### config.mk
export PLATFORM = asap7
export DESIGN_NAME = dmem_arbiter
export DESIGN_NICKNAME = d
export VERILOG_FILES = /design/src/rtl/dmem_arbiter.sv
export SDC_FILE = /design/constraint.sdc
export NUM_CORES = 1
export LEC_CHECK = 0
export ABC_AREA = 1
export BUFFER_PORTS_ARGS = -buffer_cell BUFx2_ASAP7_75t_R
export CORE_UTILIZATION = 45
export CORNER = TC
export DETAILED_ROUTE_END_ITERATION = 8
export GPL_ROUTABILITY_DRIVEN = 0
export PLACE_DENSITY = 0.89
export RECOVER_POWER = 50
export SETUP_SLACK_MARGIN = 5.0
export SLEW_MARGIN = 20
export SYNTH_ARGS = -nofsm -noshare
export SYNTH_HDL_FRONTEND = slang
export SYNTH_SLANG_ARGS = --single-unit
### constraint.sdc
# times in ps, capacitances in fF
create_clock -name clk -period 460 [get_ports clk]
set_input_delay 115 -clock clk [delete_from_list [all_inputs] [get_ports clk]]
set_output_delay 115 -clock clk [all_outputs]
set_load 1 [all_outputs]
### src/rtl/dmem_arbiter.sv
// dmem_arbiter: shares one single-port data memory between the LSU (port 0)
// and the DMA/debug loader (port 1). Port 0 has fixed priority, but a
// starvation counter force-grants port 1 after STARVE_LIMIT refused cycles.
// Reads return registered data one cycle after the grant.
// Optional: define DMEM_ARB_STATS_EN to add grant/conflict statistics counters.
module dmem_arbiter #(
  parameter int AW           = 32,
  parameter int DW           = 32,
  parameter int STARVE_LIMIT = 4
) (
  input  logic          clk,
  input  logic          rst,
  input  logic          req0,
  input  logic          we0,
  input  logic [AW-1:0] addr0,
  input  logic [DW-1:0] wdata0,
  output logic          gnt0,
  output logic          rvalid0,
  output logic [DW-1:0] rdata0,
  input  logic          req1,
  input  logic          we1,
  input  logic [AW-1:0] addr1,
  input  logic [DW-1:0] wdata1,
  output logic          gnt1,
  output logic          rvalid1,
  output logic [DW-1:0] rdata1,
  output logic          mem_we,
  output logic          mem_re,
  output logic [AW-1:0] mem_a,
  output logic [DW-1:0] mem_wd,
  input  logic [DW-1:0] mem_rd
`ifdef DMEM_ARB_STATS_EN
  ,
  output logic [31:0]   grant_cnt0,
  output logic [31:0]   grant_cnt1,
  output logic [31:0]   conflict_cnt
`endif
);

  localparam int NP = 2;
  localparam logic [3:0] LIMIT = 4'(STARVE_LIMIT);

  typedef enum logic [1:0] {IDLE, SERVE0, SERVE1} state_t;

  state_t                 last;
  logic                   last_rd;
  logic [3:0]             starve_cnt;
  logic                   force1;
  logic [NP-1:0]          gnt;
  logic [NP-1:0]          we;
  logic [NP-1:0][DW-1:0]  rdata_q;

  assign we = {we1, we0};

  // Arbitration: starvation override first, then fixed priority to port 0.
  // Reset suppresses every grant so nothing reaches memory while rst is high.
  always_comb begin
    force1 = req1 & (starve_cnt == LIMIT);
    gnt    = '0;
    if (!rst) begin
      if (force1)    gnt[1] = 1'b1;
      else if (req0) gnt[0] = 1'b1;
      else if (req1) gnt[1] = 1'b1;
    end
  end

  assign gnt0 = gnt[0];
  assign gnt1 = gnt[1];

  // Memory-side mux: granted port drives the interface, idle drives zeros.
  always_comb begin
    mem_we = 1'b0;
    mem_re = 1'b0;
    mem_a  = '0;
    mem_wd = '0;
    if (gnt[0]) begin
      mem_we = we0;
      mem_re = ~we0;
      mem_a  = addr0;
      mem_wd = wdata0;
    end else if (gnt[1]) begin
      mem_we = we1;
      mem_re = ~we1;
      mem_a  = addr1;
      mem_wd = wdata1;
    end
  end

  // Starvation counter: counts consecutive refused port-1 cycles, saturating.
  always_ff @(posedge clk or posedge rst) begin
    if (rst)                   starve_cnt <= '0;
    else if (!req1 || gnt[1])  starve_cnt <= '0;
    else if (starve_cnt != LIMIT) starve_cnt <= starve_cnt + 4'd1;
  end

  // Last-grant FSM: remembers who was served and whether it was a read,
  // so the response valid can be steered to the right port next cycle.
  always_ff @(posedge clk or posedge rst) begin
    if (rst) begin
      last    <= IDLE;
      last_rd <= 1'b0;
    end else begin
      case (1'b1)
        gnt[0]: begin
          last    <= SERVE0;
          last_rd <= ~we0;
        end
        gnt[1]: begin
          last    <= SERVE1;
          last_rd <= ~we1;
        end
        default: begin
          last    <= IDLE;
          last_rd <= 1'b0;
        end
      endcase
    end
  end

  assign rvalid0 = last_rd & (last == SERVE0);
  assign rvalid1 = last_rd & (last == SERVE1);

  // Per-port read data capture; holds the previous word between reads.
  for (genvar p = 0; p < NP; p++) begin : g_rsp
    always_ff @(posedge clk or posedge rst) begin
      if (rst)                  rdata_q[p] <= '0;
      else if (gnt[p] && !we[p]) rdata_q[p] <= mem_rd;
    end
  end

  assign rdata0 = rdata_q[0];
  assign rdata1 = rdata_q[1];

`ifdef DMEM_ARB_STATS_EN
  // Statistics: grants per port and cycles where both ports competed.
  always_ff @(posedge clk or posedge rst) begin
    if (rst) begin
      grant_cnt0   <= '0;
      grant_cnt1   <= '0;
      conflict_cnt <= '0;
    end else begin
      if (gnt[0])        grant_cnt0   <= grant_cnt0 + 32'd1;
      if (gnt[1])        grant_cnt1   <= grant_cnt1 + 32'd1;
      if (req0 && req1)  conflict_cnt <= conflict_cnt + 32'd1;
    end
  end
`endif

endmodule

# Yosys cells after proc, flatten, opt, wreduce, memory -nomap -nowiden
# Cells that the tools add are included.
# W data, S select, Z words.
[op_classes] eq_ne=4 bitwise=5 n_reduce_logical=7 mux=18 addsub=1
[ops] operator="$mux W32" count=4
[ops] operator="$mux W1" count=9
[ops] operator="$mux W4" count=2
[ops] operator="$mux W2" count=3
[ops] operator="$add A4 B1 Y4 const B" count=1
[ops] operator="$eq A4 B3 Y1 const B" count=1
[ops] operator="$ne A4 B3 Y1 const B" count=1
[ops] operator="$and A1 B1 Y1" count=3
[ops] operator="$logic_not A1 Y1" count=3
[ops] operator="$eq A2 B1 Y1 const B" count=1
[ops] operator="$eq A2 B2 Y1 const B" count=1
[ops] operator="$logic_and A1 B1 Y1" count=2
[ops] operator="$not A1 Y1" count=2
[ops] operator="$reduce_bool A2 Y1" count=1
[ops] operator="$logic_or A1 B1 Y1" count=1
[totals] ff_bits=71 in_bits=166 elab_cells=40

# Depth between registers and ports, before layout
# Gate-level depths: netlist of run 1.
[depth] depth_word=6 ltp_mapped=8 ltp_nobuf=6

# Worst setup path after synthesis of run 1
# Ideal clock, no wire load.
[synth_timing] path_type="input to register" startpoint="in rst" endpoint="reg starve_cnt[0]" arrival_ps=377.3 path_slack_ps=54.3 t_required_ps=431.6 stages=3 setup_ps=28.4 path_cell_list="INVx1 -> OAI21x1 -> NOR2x1"
[synth_between] elab_chain_cells=3
[synth_rtl] element="start: declaration" line="12" source="input logic rst,"
[synth_rtl] element="$mux W2 *" line="60" source="if (!rst) begin"
[synth_rtl] element="$logic_or A1 B1 Y1 *" line="92" source="else if (!req1 || gnt[1]) starve_cnt <= '0;"
[synth_rtl] element="$mux W4 / $reduce_bool A2 Y1 (equally long branches)"
[synth_rtl] element="end signal: assignment" line="93" source="else if (starve_cnt != LIMIT) starve_cnt <= starve_cnt + 4'd1;"
[synth_rtl] element="end: declaration" line="47" source="logic [3:0] starve_cnt;"
# Every way passes the cells marked *; elsewhere a longest branch is shown, timed or not.
# A chain may end at the register's enable or synchronous reset.

# Final worst setup path of run 1
[layout_timing] startpoint="reg starve_cnt[2]" endpoint="out mem_a[3]"
[layout_between] elab_chain_cells=6
[layout_rtl] element="$eq A4 B3 Y1 *" line="58" source="force1 = req1 & (starve_cnt == LIMIT);"
[layout_rtl] element="$and A1 B1 Y1 *" line="58"
[layout_rtl] element="$mux W1" line="61" source="if (force1) gnt[1] = 1'b1;"
[layout_rtl] element="$mux W2 *" line="60"
[layout_rtl] element="$mux W32" line="81" source="end else if (gnt[1]) begin"
[layout_rtl] element="$mux W32 *" line="76" source="if (gnt[0]) begin"
[layout_rtl] element="end: declaration" line="29" source="output logic [AW-1:0] mem_a,"
# Marks and branches as above.

==> run_results.csv, run 1 <==
group,metric,value,unit
yosys,synth_seq_cells,71,
sta,rsz0062_at_grt,"false",
layout,nNetsFinal,1120,
yosys,synth.distinct_cells,17,
drt,routed_wl,2040,um
hold_path,hold_class,"flop to flop",
clock_tree,cts_hold_buf,0,
drt,dr_wl_m4,276,um
clock_tree,clk_path_buf_depth,2,
pwr,combPwrFrac,42.1,%
clock_tree,numCtsBuffers,9,
worst_setup_path,crit_fanout,48,
die,placementRows,47,
yosys,synth_comb_area_leader,"compound AO/OA/AOI/OAI gates",
clock_tree,root_buffer,"BUFx4",
worst_setup_path,r2r_start,"starve_cnt[2]",
yosys,synth-xor-area-share,0.426,%
sta,clock-skew-final,3.21,ps
die,start_util,46.1,%
global_route,grt_max_degree,72,
drt,num_vias,6531,
pwr,p_int,0.000324,W
layout,fill_cells,872,
layout,synthToLayoutAreaGrowth,35.9,%
drt,m3WireLength,916,um
yosys,netlist_area,75.2,um2
die,core_area,163,um2
hold_path,worstHoldStart,"rdata1[27]",
pwr,power_switching_share,39.6,%
worst_setup_path,cp.required,345,ps
layout,layout-drive-gt1-share,34.8,%
layout,layout_commonest_cell,"BUFx2",
hold_path,worst_hold_path.endpoint,"rdata1[27]",
hold_path,hold_depth,3,
clock_tree,cts_tree,"built",
worst_setup_path,worst_ep_arrival_time,333,ps
sta,finalCritPeriodShare,97.4,%
pwr,ir_worst_vdd,1.80,mV
yosys,synth_compound_area_share,23.5,%
sta,setup_viol,0,
placed_design,port_buffers,299,
drt,routed_via_density,6.20,
placed_design,dp.final_hpwl,1610,um
pwr,power_frac_seq,36.2,%
die,die_area,223,um2
worst_setup_path,r2r_setup_slack,115,ps
outcome,violations,"slew limit",
worst_setup_path,worstSetupStartpointType,"flop",
die,die_h,14.9,um
yosys,synth-seq-area-share,35.8,%
global_route,grt_pass1_vias,6221,
clock_tree,h-tree-depth,3,
pwr,leakage,67.1,nW
die,die_w,14.9,um
sta,tightest_slew,341,ps
outcome,status,"finished, violations left",
sta,relSlewSlack,-6.47,%
global_route,grt_pass1_wl,3150,um
sta,timing.hold.ws,65.1,ps
clock_tree,numClockSinks,71,
sta,period_minus_slack,448,ps
worst_setup_path,rr_endpoint,"rdata0[18]",
flow_run,cap_violations,0,
yosys,syn_area_per_cell,0.125,um2
drt,ant_nets,0,
die,ios,300,
pwr,switchingPower,0.000213,W
clock_tree,cts_setup_buffers,0,
pwr,powerDensity,5250,nW/um2
clock_tree,cts-resized-gates,0,
drt,wl_m2,664,um
sta,final.setup.tns,0,ps
worst_setup_path,crit_path_end_kind,"output port",
sta,maxSlewViolCount,44,
drt,dr.first_iter.drc_count,111,
sta,fmax,2230,MHz
drt,route.detailed.drc,0,
yosys,syn_inst,603,
layout,multi_input_area,35.5,um2
yosys,yosys_warnings,1,
yosys,synth_simple_gate_area_share,23.4,%
clock_tree,insertion_delay,63,ps
worst_setup_path,crit_type,"flop to output port",
layout,diodes,0,
global_route,grt_usage,11.1,%
sta,hold_viol_final,0,
clock_tree,clkTransAtPathRegs,23,ps
pwr,clkPwrFrac,21.6,%
drt,dr.pass1.iters,4,
layout,ff_latch_area,26.9,um2
layout,layout_common_cells,"BUFx2 (303), INVx1 (202), DFFASRHQNx1 (71), TIEHIx1 (71), NAND2x1 (70)",
drt,wl_per_cell,1.94,um
global_route,grt-ovfl-total,0,
worst_setup_path,worst-r2r-cell-count,7,
yosys,synth_fa_ha_area_share,0,%
## Yosys cell counts, drive strengths merged
library cell  number  area [um2]
INV              204        8.92
DFFASRHQN         71        26.9
NAND2             70        6.18
OAI21             67        7.81
OAI22             66        9.62
NAND3             64        10.3
BUF               43        3.78
NOR2               9       0.787
AND3               3       0.262
AOI21              2       0.233
XOR2               2       0.321
AND2               1      0.0875
TIEHI              1      0.0437
## state kept, by name, indices dropped and copies added, names as in the netlist
| signal | count |
|---|---|
| rdata0 | 32 |
| starve_cnt | 4 |
| rdata1 | 32 |
| last | 2 |
| last_rd | 1 |
## layer usage
layer / share of wire (%) / global-route usage, %
M2: 32 / 24.1
M3: 45 / 20.6
M4: 14 / 3.67
M5: 9.1 / 6.19
M6: 0 / 0
M7: 0 / 0
## final cells by class
cell class	instances	area share (%)
clock buffer	10	0.970
clock inverter	6	0.727
inverter	204	8.76
multi-input combinational	284	34.7
sequential	71	26.3
tap	94	2.68
tie	71	3.04
timing repair buffer	313	22.8
## cell families after synthesis
| kind of cell | after synthesis |
|---|---|
| AO/OA/AOI/OAI | 135 |
| XOR/XNOR | 2 |
| buffers and inverters | 247 |
| flip-flops | 71 |
| other | 1 |
| AND/OR/NAND/NOR | 147 |
## critical path, cell delays in order, from the launching register on
cell and delay [ps]:
DFFASRHQNx1 73, INVx1 23, NAND2x1 13, NOR2x1 21, OAI21x1 20, BUFx10 35
OAI22x1 29, BUFx2 26
## through the flow
step	total power (W)	cells	worst slack (ps)	instance area [um2]	util, %
2_1_floorplan	0.000338	673	54.3	78.3	-
3_3_place_gp	0.000423	1037	38.9	101	61.7
3_5_place_dp	0.000426	1037	35.7	101	61.7
4_1_cts	0.000540	1053	11.6	102	62.8
5_1_grt	0.000557	1053	5.91	102	62.7
6_report	0.000537	1053	12.0	102	62.7
## worst max path at each step
stage	startpoint	to	slack, ps	depth (start not counted)
global placement	req1	mem_re	39	7
global route	starve_cnt[2]	mem_wd[27]	6	7
detailed placement	req1	mem_re	36	7
floorplan	rst	starve_cnt[0]	54	3
CTS	starve_cnt[2]	mem_re	12	7
finish	starve_cnt[2]	mem_a[3]	12	7
## power groups by stage
stage	Clock [W]	Sequential (W)	Combinational [W]
final	0.000116	0.000194	0.000226
after detailed placement	0	0.000199	0.000227
after CTS	0.000117	0.000195	0.000228
after floorplan	0	0.000198	0.000140
after global placement	0	0.000198	0.000224
after global routing	0.000123	0.000196	0.000238
Note: power is estimated with default switching activity, not from simulation.
==> inputs of run 2 (changes only) <==
- PLACE_DENSITY: 0.89 -> unset
- PLACE_DENSITY_LB_ADDON: unset -> 0.1
==> run 2 against run 1 <==
Net effect: the run now ends clean; clock power fell by 5%; non-clock buffer count up 2; largest cell class unchanged; setup slack better by 11 ps; total power decreased by 1.5%; sequential share of layout area up 0.064 points; first-iteration DRC count shrank 5.4%; largest power group unchanged; sequential power is essentially flat.
==> run_results.csv, run 2 (synthesis results as in run 1) <==
group,metric,value,unit
outcome,status,"completed",
sta,rsz0062_at_grt,"false",
placed_design,place_inst,1037,
clock_tree,cts_setup_buffers,0,
die,die_area,223,um2
drt,ant_nets,0,
global_route,grt_pass1_wl,3120,um
worst_setup_path,cp.required,345,ps
sta,finalCritPeriodShare,94.9,%
layout,final_core_util,62.5,%
drt,dr.first_iter.drc_count,105,
clock_tree,numCtsBuffers,9,
clock_tree,cts_tree,"built",
worst_setup_path,worst-r2r-cell-count,6,
layout,nNetsFinal,1122,
layout,stdcell_count,1052,
sta,fmax,2290,MHz
sta,relSlewSlack,18.3,%
pwr,ir_worst_vdd,1.60,mV
die,die_h,14.9,um
hold_path,worst_hold_path.endpoint,"rdata0[24]",
clock_tree,h-tree-depth,3,
die,placementRows,47,
clock_tree,insertion_delay,61,ps
sta,setup_viol,0,
clock_tree,clkTransAtPathRegs,21,ps
pwr,leakage,67.0,nW
global_route,grt_usage,11.0,%
die,die_w,14.9,um
clock_tree,cts-resized-gates,0,
layout,ff_latch_area,26.9,um2
clock_tree,numClockSinks,71,
worst_setup_path,crit_fanout,47,
die,start_util,46.1,%
layout,multi_input_area,35.5,um2
worst_setup_path,worst_ep_arrival_time,322,ps
global_route,grt_max_degree,72,
clock_tree,root_buffer,"BUFx4",
worst_setup_path,path_cells,"AND2x2 > NAND2x1 > OAI21x1 > BUFx10 > OAI22x1 > BUFx2",
clock_tree,cts_hold_buf,0,
placed_design,port_buffers,299,
worst_setup_path,cp_slowest_cell,"DFFASRHQNx1",
worst_setup_path,slowest_delay,77,ps
global_route,grt-ovfl-total,0,
layout,layout_common_cells,"BUFx2 (306), INVx1 (202), DFFASRHQNx1 (71), TIEHIx1 (71), NAND2x1 (70)",
worst_setup_path,rr_endpoint,"rdata1[20]",
worst_setup_path,r2r_setup_slack,126,ps
hold_path,hold_depth,3,
die,core_area,163,um2
worst_setup_path,worstSetupStartpointType,"flop",
global_route,grt_pass1_vias,5770,
layout,layout_commonest_cell,"BUFx2",
worst_setup_path,r2r_start,"starve_cnt[0]",
drt,routed_wl,2040,um
layout,synthToLayoutAreaGrowth,35.6,%
drt,num_vias,6383,
placed_design,dp.final_hpwl,1570,um
flow_run,cap_violations,0,
layout,layout-drive-gt1-share,34.8,%
clock_tree,clk_path_buf_depth,2,
sta,maxSlewViolCount,0,
hold_path,hold_class,"flop to flop",
layout,diodes,0,
sta,tightest_slew,261,ps
drt,route.detailed.drc,0,
worst_setup_path,crit_path_end_kind,"output port",
sta,hold_viol_final,0,
worst_setup_path,crit_type,"flop to output port",
drt,dr.pass1.iters,4,
drt,routed_via_density,6.07,
worst_setup_path,crit_family,"flip-flops",
layout,fill_cells,988,
die,ios,300,
sta,final.setup.tns,0,ps
sta,period_minus_slack,437,ps
sta,timing.hold.ws,66.2,ps
pwr,powerDensity,5190,nW/um2
worst_setup_path,path_buf_inv,2,
hold_path,worstHoldStart,"rdata0[24]",
sta,clock-skew-final,2.74,ps
drt,wl_per_cell,1.94,um
-- run 2: per-layer routing --
metal | track usage (%) | vias up | routed length (um)
M7 | 0 | - | 0
M6 | 0 | 0 | 0
M5 | 5.13 | 0 | 174
M4 | 5.95 | 183 | 268
M3 | 19.2 | 497 | 863
M2 | 24.5 | 3239 | 734
M1 | - | 2464 | -
-- run 2: worst max path at each step --
stage,from,to,depth (start not counted)
2_1_floorplan,rst,starve_cnt[0],3
3_3_place_gp,req1,mem_re,7
3_5_place_dp,req1,mem_re,7
4_1_cts,starve_cnt[2],mem_re,7
5_1_grt,starve_cnt[2],mem_re,7
6_report,starve_cnt[0],mem_a[0],6
-- run 2: final cells by class --
| type | count | area share [%] |
|---|---|---|
| clock buffer | 12 | 1.24 |
| clock inverter | 1 | 0.0715 |
| sequential | 71 | 26.4 |
| timing repair buffer | 315 | 23.0 |
| tie | 71 | 3.05 |
| tap | 94 | 2.69 |
| inverter | 204 | 8.78 |
| multi-input combinational | 284 | 34.8 |
-- run 2: per-stage QoR --
step	instance area, um2	total power (W)	setup WS (ps)
after floorplan	78.3	0.000338	54.3
after global placement	101	0.000423	46.2
after detailed placement	101	0.000425	44.4
after CTS	102	0.000533	24.6
after global routing	102	0.000551	7.58
final	102	0.000529	23.4
-- run 2: tightest hold or removal path: cells and delay by family, from the launching register on --
kind	cells	cell delay, ps
AOI/OAI and AO/OA	1	9
buffers and inverters	1	12
DFF	1	54
and+or+nand+nor	1	8
-- run 2: power by group --
group | switching (W) | internal (W)
registers | 0.00000998 | 0.000185
clock network | 0.0000603 | 0.0000494
logic | 0.000129 | 0.0000954
total | 0.000199 | 0.000330
==> inputs of run 3 (changes only) <==
- CORE_UTILIZATION: 45 -> 40
- REMOVE_ABC_BUFFERS: unset -> 1
- clock period: 460 -> 375 ps (I/O delays scaled with it)
==> run 3 against run 2 <==
Net effect: the run now ends with slew limit, setup timing unresolved; utilization down 4.1 points; flip-flop and latch count did not move; highest routed layer unchanged; global-route usage is 0.71 points lower; critical endpoint is now mem_a[7]; critical path type unchanged; die area is 11% higher; via count up 0.81%; sequential power rose by 23%; routed wire length grew 4.4%; largest power group unchanged.
==> run_results.csv, run 3 (synthesis results as in run 1) <==
group,metric,value,unit
sta,finalCritPeriodShare,103,%
pwr,powerDensity,6380,nW/um2
clock_tree,clk_path_buf_depth,2,
layout,layout_commonest_cell,"BUFx2",
worst_setup_path,worst_ep_arrival_time,294,ps
die,core_area,184,um2
worst_setup_path,crit_family,"flip-flops",
outcome,status,"finished, violations left",
pwr,power_frac_seq,34.7,%
sta,hold_viol_final,0,
outcome,violations,"slew limit, setup timing",
die,die_h,15.7,um
sta,setup_viol,66,
placed_design,place_inst,1051,
layout,ff_latch_area,26.9,um2
worst_setup_path,path_cells,"NAND2x1 > NOR2x1 > OAI21x1 > BUFx6f > BUFx12f > OAI22x1 > BUFx3",
sta,period_minus_slack,388,ps
pwr,power_switching_share,36.2,%
drt,ant_nets,0,
die,placementRows,50,
die,die_w,15.7,um
sta,worst_slack,-13.0,ps
layout,stdcell_count,1089,
sta,relSlewSlack,-2.39,%
layout,multi_input_area,35.7,um2
global_route,grt_pass1_wl,3210,um
pwr,ir_worst_vdd,2.10,mV
worst_setup_path,cp_slowest_cell,"DFFASRHQNx1",
drt,dr.pass1.iters,4,
drt,routed_via_density,5.91,
drt,route.detailed.drc,0,
worst_setup_path,slowest_delay,74,ps
die,start_util,40.8,%
clock_tree,clkTransAtPathRegs,22,ps
clock_tree,numClockSinks,71,
clock_tree,cts_hold_buf,0,
pwr,leakage,79.1,nW
pwr,p_int,0.000439,W
clock_tree,insertion_delay,62,ps
layout,fill_cells,1133,
global_route,grt_usage,10.3,%
global_route,grt_pass1_vias,6117,
layout,synthToLayoutAreaGrowth,43.3,%
layout,layout-drive-gt1-share,37.1,%
placed_design,dp.final_hpwl,1600,um
pwr,clkPwrFrac,22.6,%
drt,wl_per_cell,1.96,um
die,die_area,247,um2
worst_setup_path,crit_path_end_kind,"output port",
global_route,grt-ovfl-total,0,
sta,tightest_slew,328,ps
sta,timing.hold.ws,55.6,ps
sta,fmax,2580,MHz
worst_setup_path,crit_type,"flop to output port",
worst_setup_path,path_buf_inv,3,
layout,layout_common_cells,"BUFx2 (259), INVx1 (201), DFFASRHQNx1 (71), TIEHIx1 (71), BUFx3 (70)",
worst_setup_path,cp.required,281,ps
clock_tree,cts_tree,"built",
die,ios,300,
worst_setup_path,crit_fanout,15,
placed_design,port_buffers,299,
drt,num_vias,6435,
flow_run,cap_violations,0,
pwr,total_power,0.000688,W
sta,maxSlewViolCount,72,
sta,final.setup.tns,-607,ps
sta,clock-skew-final,3.34,ps
hold_path,hold_class,"primary input to flop",
layout,nNetsFinal,1152,
drt,routed_wl,2130,um
clock_tree,root_buffer,"BUFx4",
sta,rsz0062_at_grt,"true",
pwr,switchingPower,0.000249,W
clock_tree,numCtsBuffers,9,
layout,diodes,0,
global_route,grt_max_degree,72,
worst_setup_path,worstSetupStartpointType,"flop",
clock_tree,h-tree-depth,3,
drt,dr.first_iter.drc_count,83,
pwr,combPwrFrac,42.8,%
-- run 3: cell types whose count changed in the layout (fill, tap and decap cells not counted), moves of 2 or more --
cell | before | now
BUFx16f | 0 | 2
BUFx10 | 3 | 1
BUFx8 | 0 | 4
BUFx6f | 1 | 8
BUFx3 | 8 | 70
BUFx12f | 0 | 4
BUFx2 | 306 | 259
-- run 3: layout make-up --
type	count	share of cell area, %
Multi-Input combinational cell	284	33.1
Timing Repair Buffer	345	26.5
Sequential cell	71	25.0
Inverter	204	8.32
Tie cell	71	2.88
Tap cell	100	2.70
Clock buffer	14	1.57
-- run 3: through the flow --
step                      util [%]  setup WS, ps  instance area, um2
after floorplan                  -          -311                74.5
after global placement        55.5          13.0                 102
after detailed placement      55.5          10.5                 102
after CTS                     58.2         -13.8                 107
after global routing          58.5         -25.2                 108
final                         58.5         -13.0                 108
-- run 3: power by group through the flow --
stage	sequential (W)	clock, W	combinational [W]
floorplan	0.000243	0	0.000170
global placement	0.000243	0	0.000282
detailed placement	0.000244	0	0.000284
CTS	0.000239	0.000157	0.000297
global route	0.000240	0.000164	0.000312
finish	0.000239	0.000155	0.000294
-- run 3: path summary, 6_finish.rpt --
path | end | slack [ps] | cells after the start | startpoint
setup / recovery | mem_a[7] | -13 | 7 | starve_cnt[1]
hold / removal | rdata1[0] | 56 | 3 | mem_rd[0]
setup reg to reg | rdata0[29] | 31 | 7 | starve_cnt[1]
hold reg to reg | rdata0[15] | 65 | 3 | rdata0[15]
max in group asynchronous | rdata1[31] | 171 | 3 | rst
min in group asynchronous | rdata0[25] | 135 | 3 | rst
-- run 3: routing by layer --
| metal | vias up | routed length, um | GRT usage (%) |
|---|---|---|---|
| M7 | - | 0 | 0 |
| M6 | 0 | 0 | 0 |
| M5 | 0 | 153 | 4.23 |
| M4 | 149 | 293 | 3.94 |
| M3 | 455 | 903 | 18.9 |
| M2 | 3306 | 779 | 23.9 |
| M1 | 2525 | - | - |
-- run 3: what timing repair did --
action                     CTS  global route
setup buffers                9             8
setup endpoints to repair   66            66
gates cloned                 5             2
hold endpoints to repair     0             0
pin swaps                    4             1
gates resized for setup     61             5
-- run 3: worst reg2reg max path: stages (launching register included) --
cell and delay, ps:
DFFASRHQNx1 74, NAND2x1 20, NOR2x1 20, BUFx3 24
AOI21x1 18, BUFx2 114, NAND3x1 37, NAND2x1 19
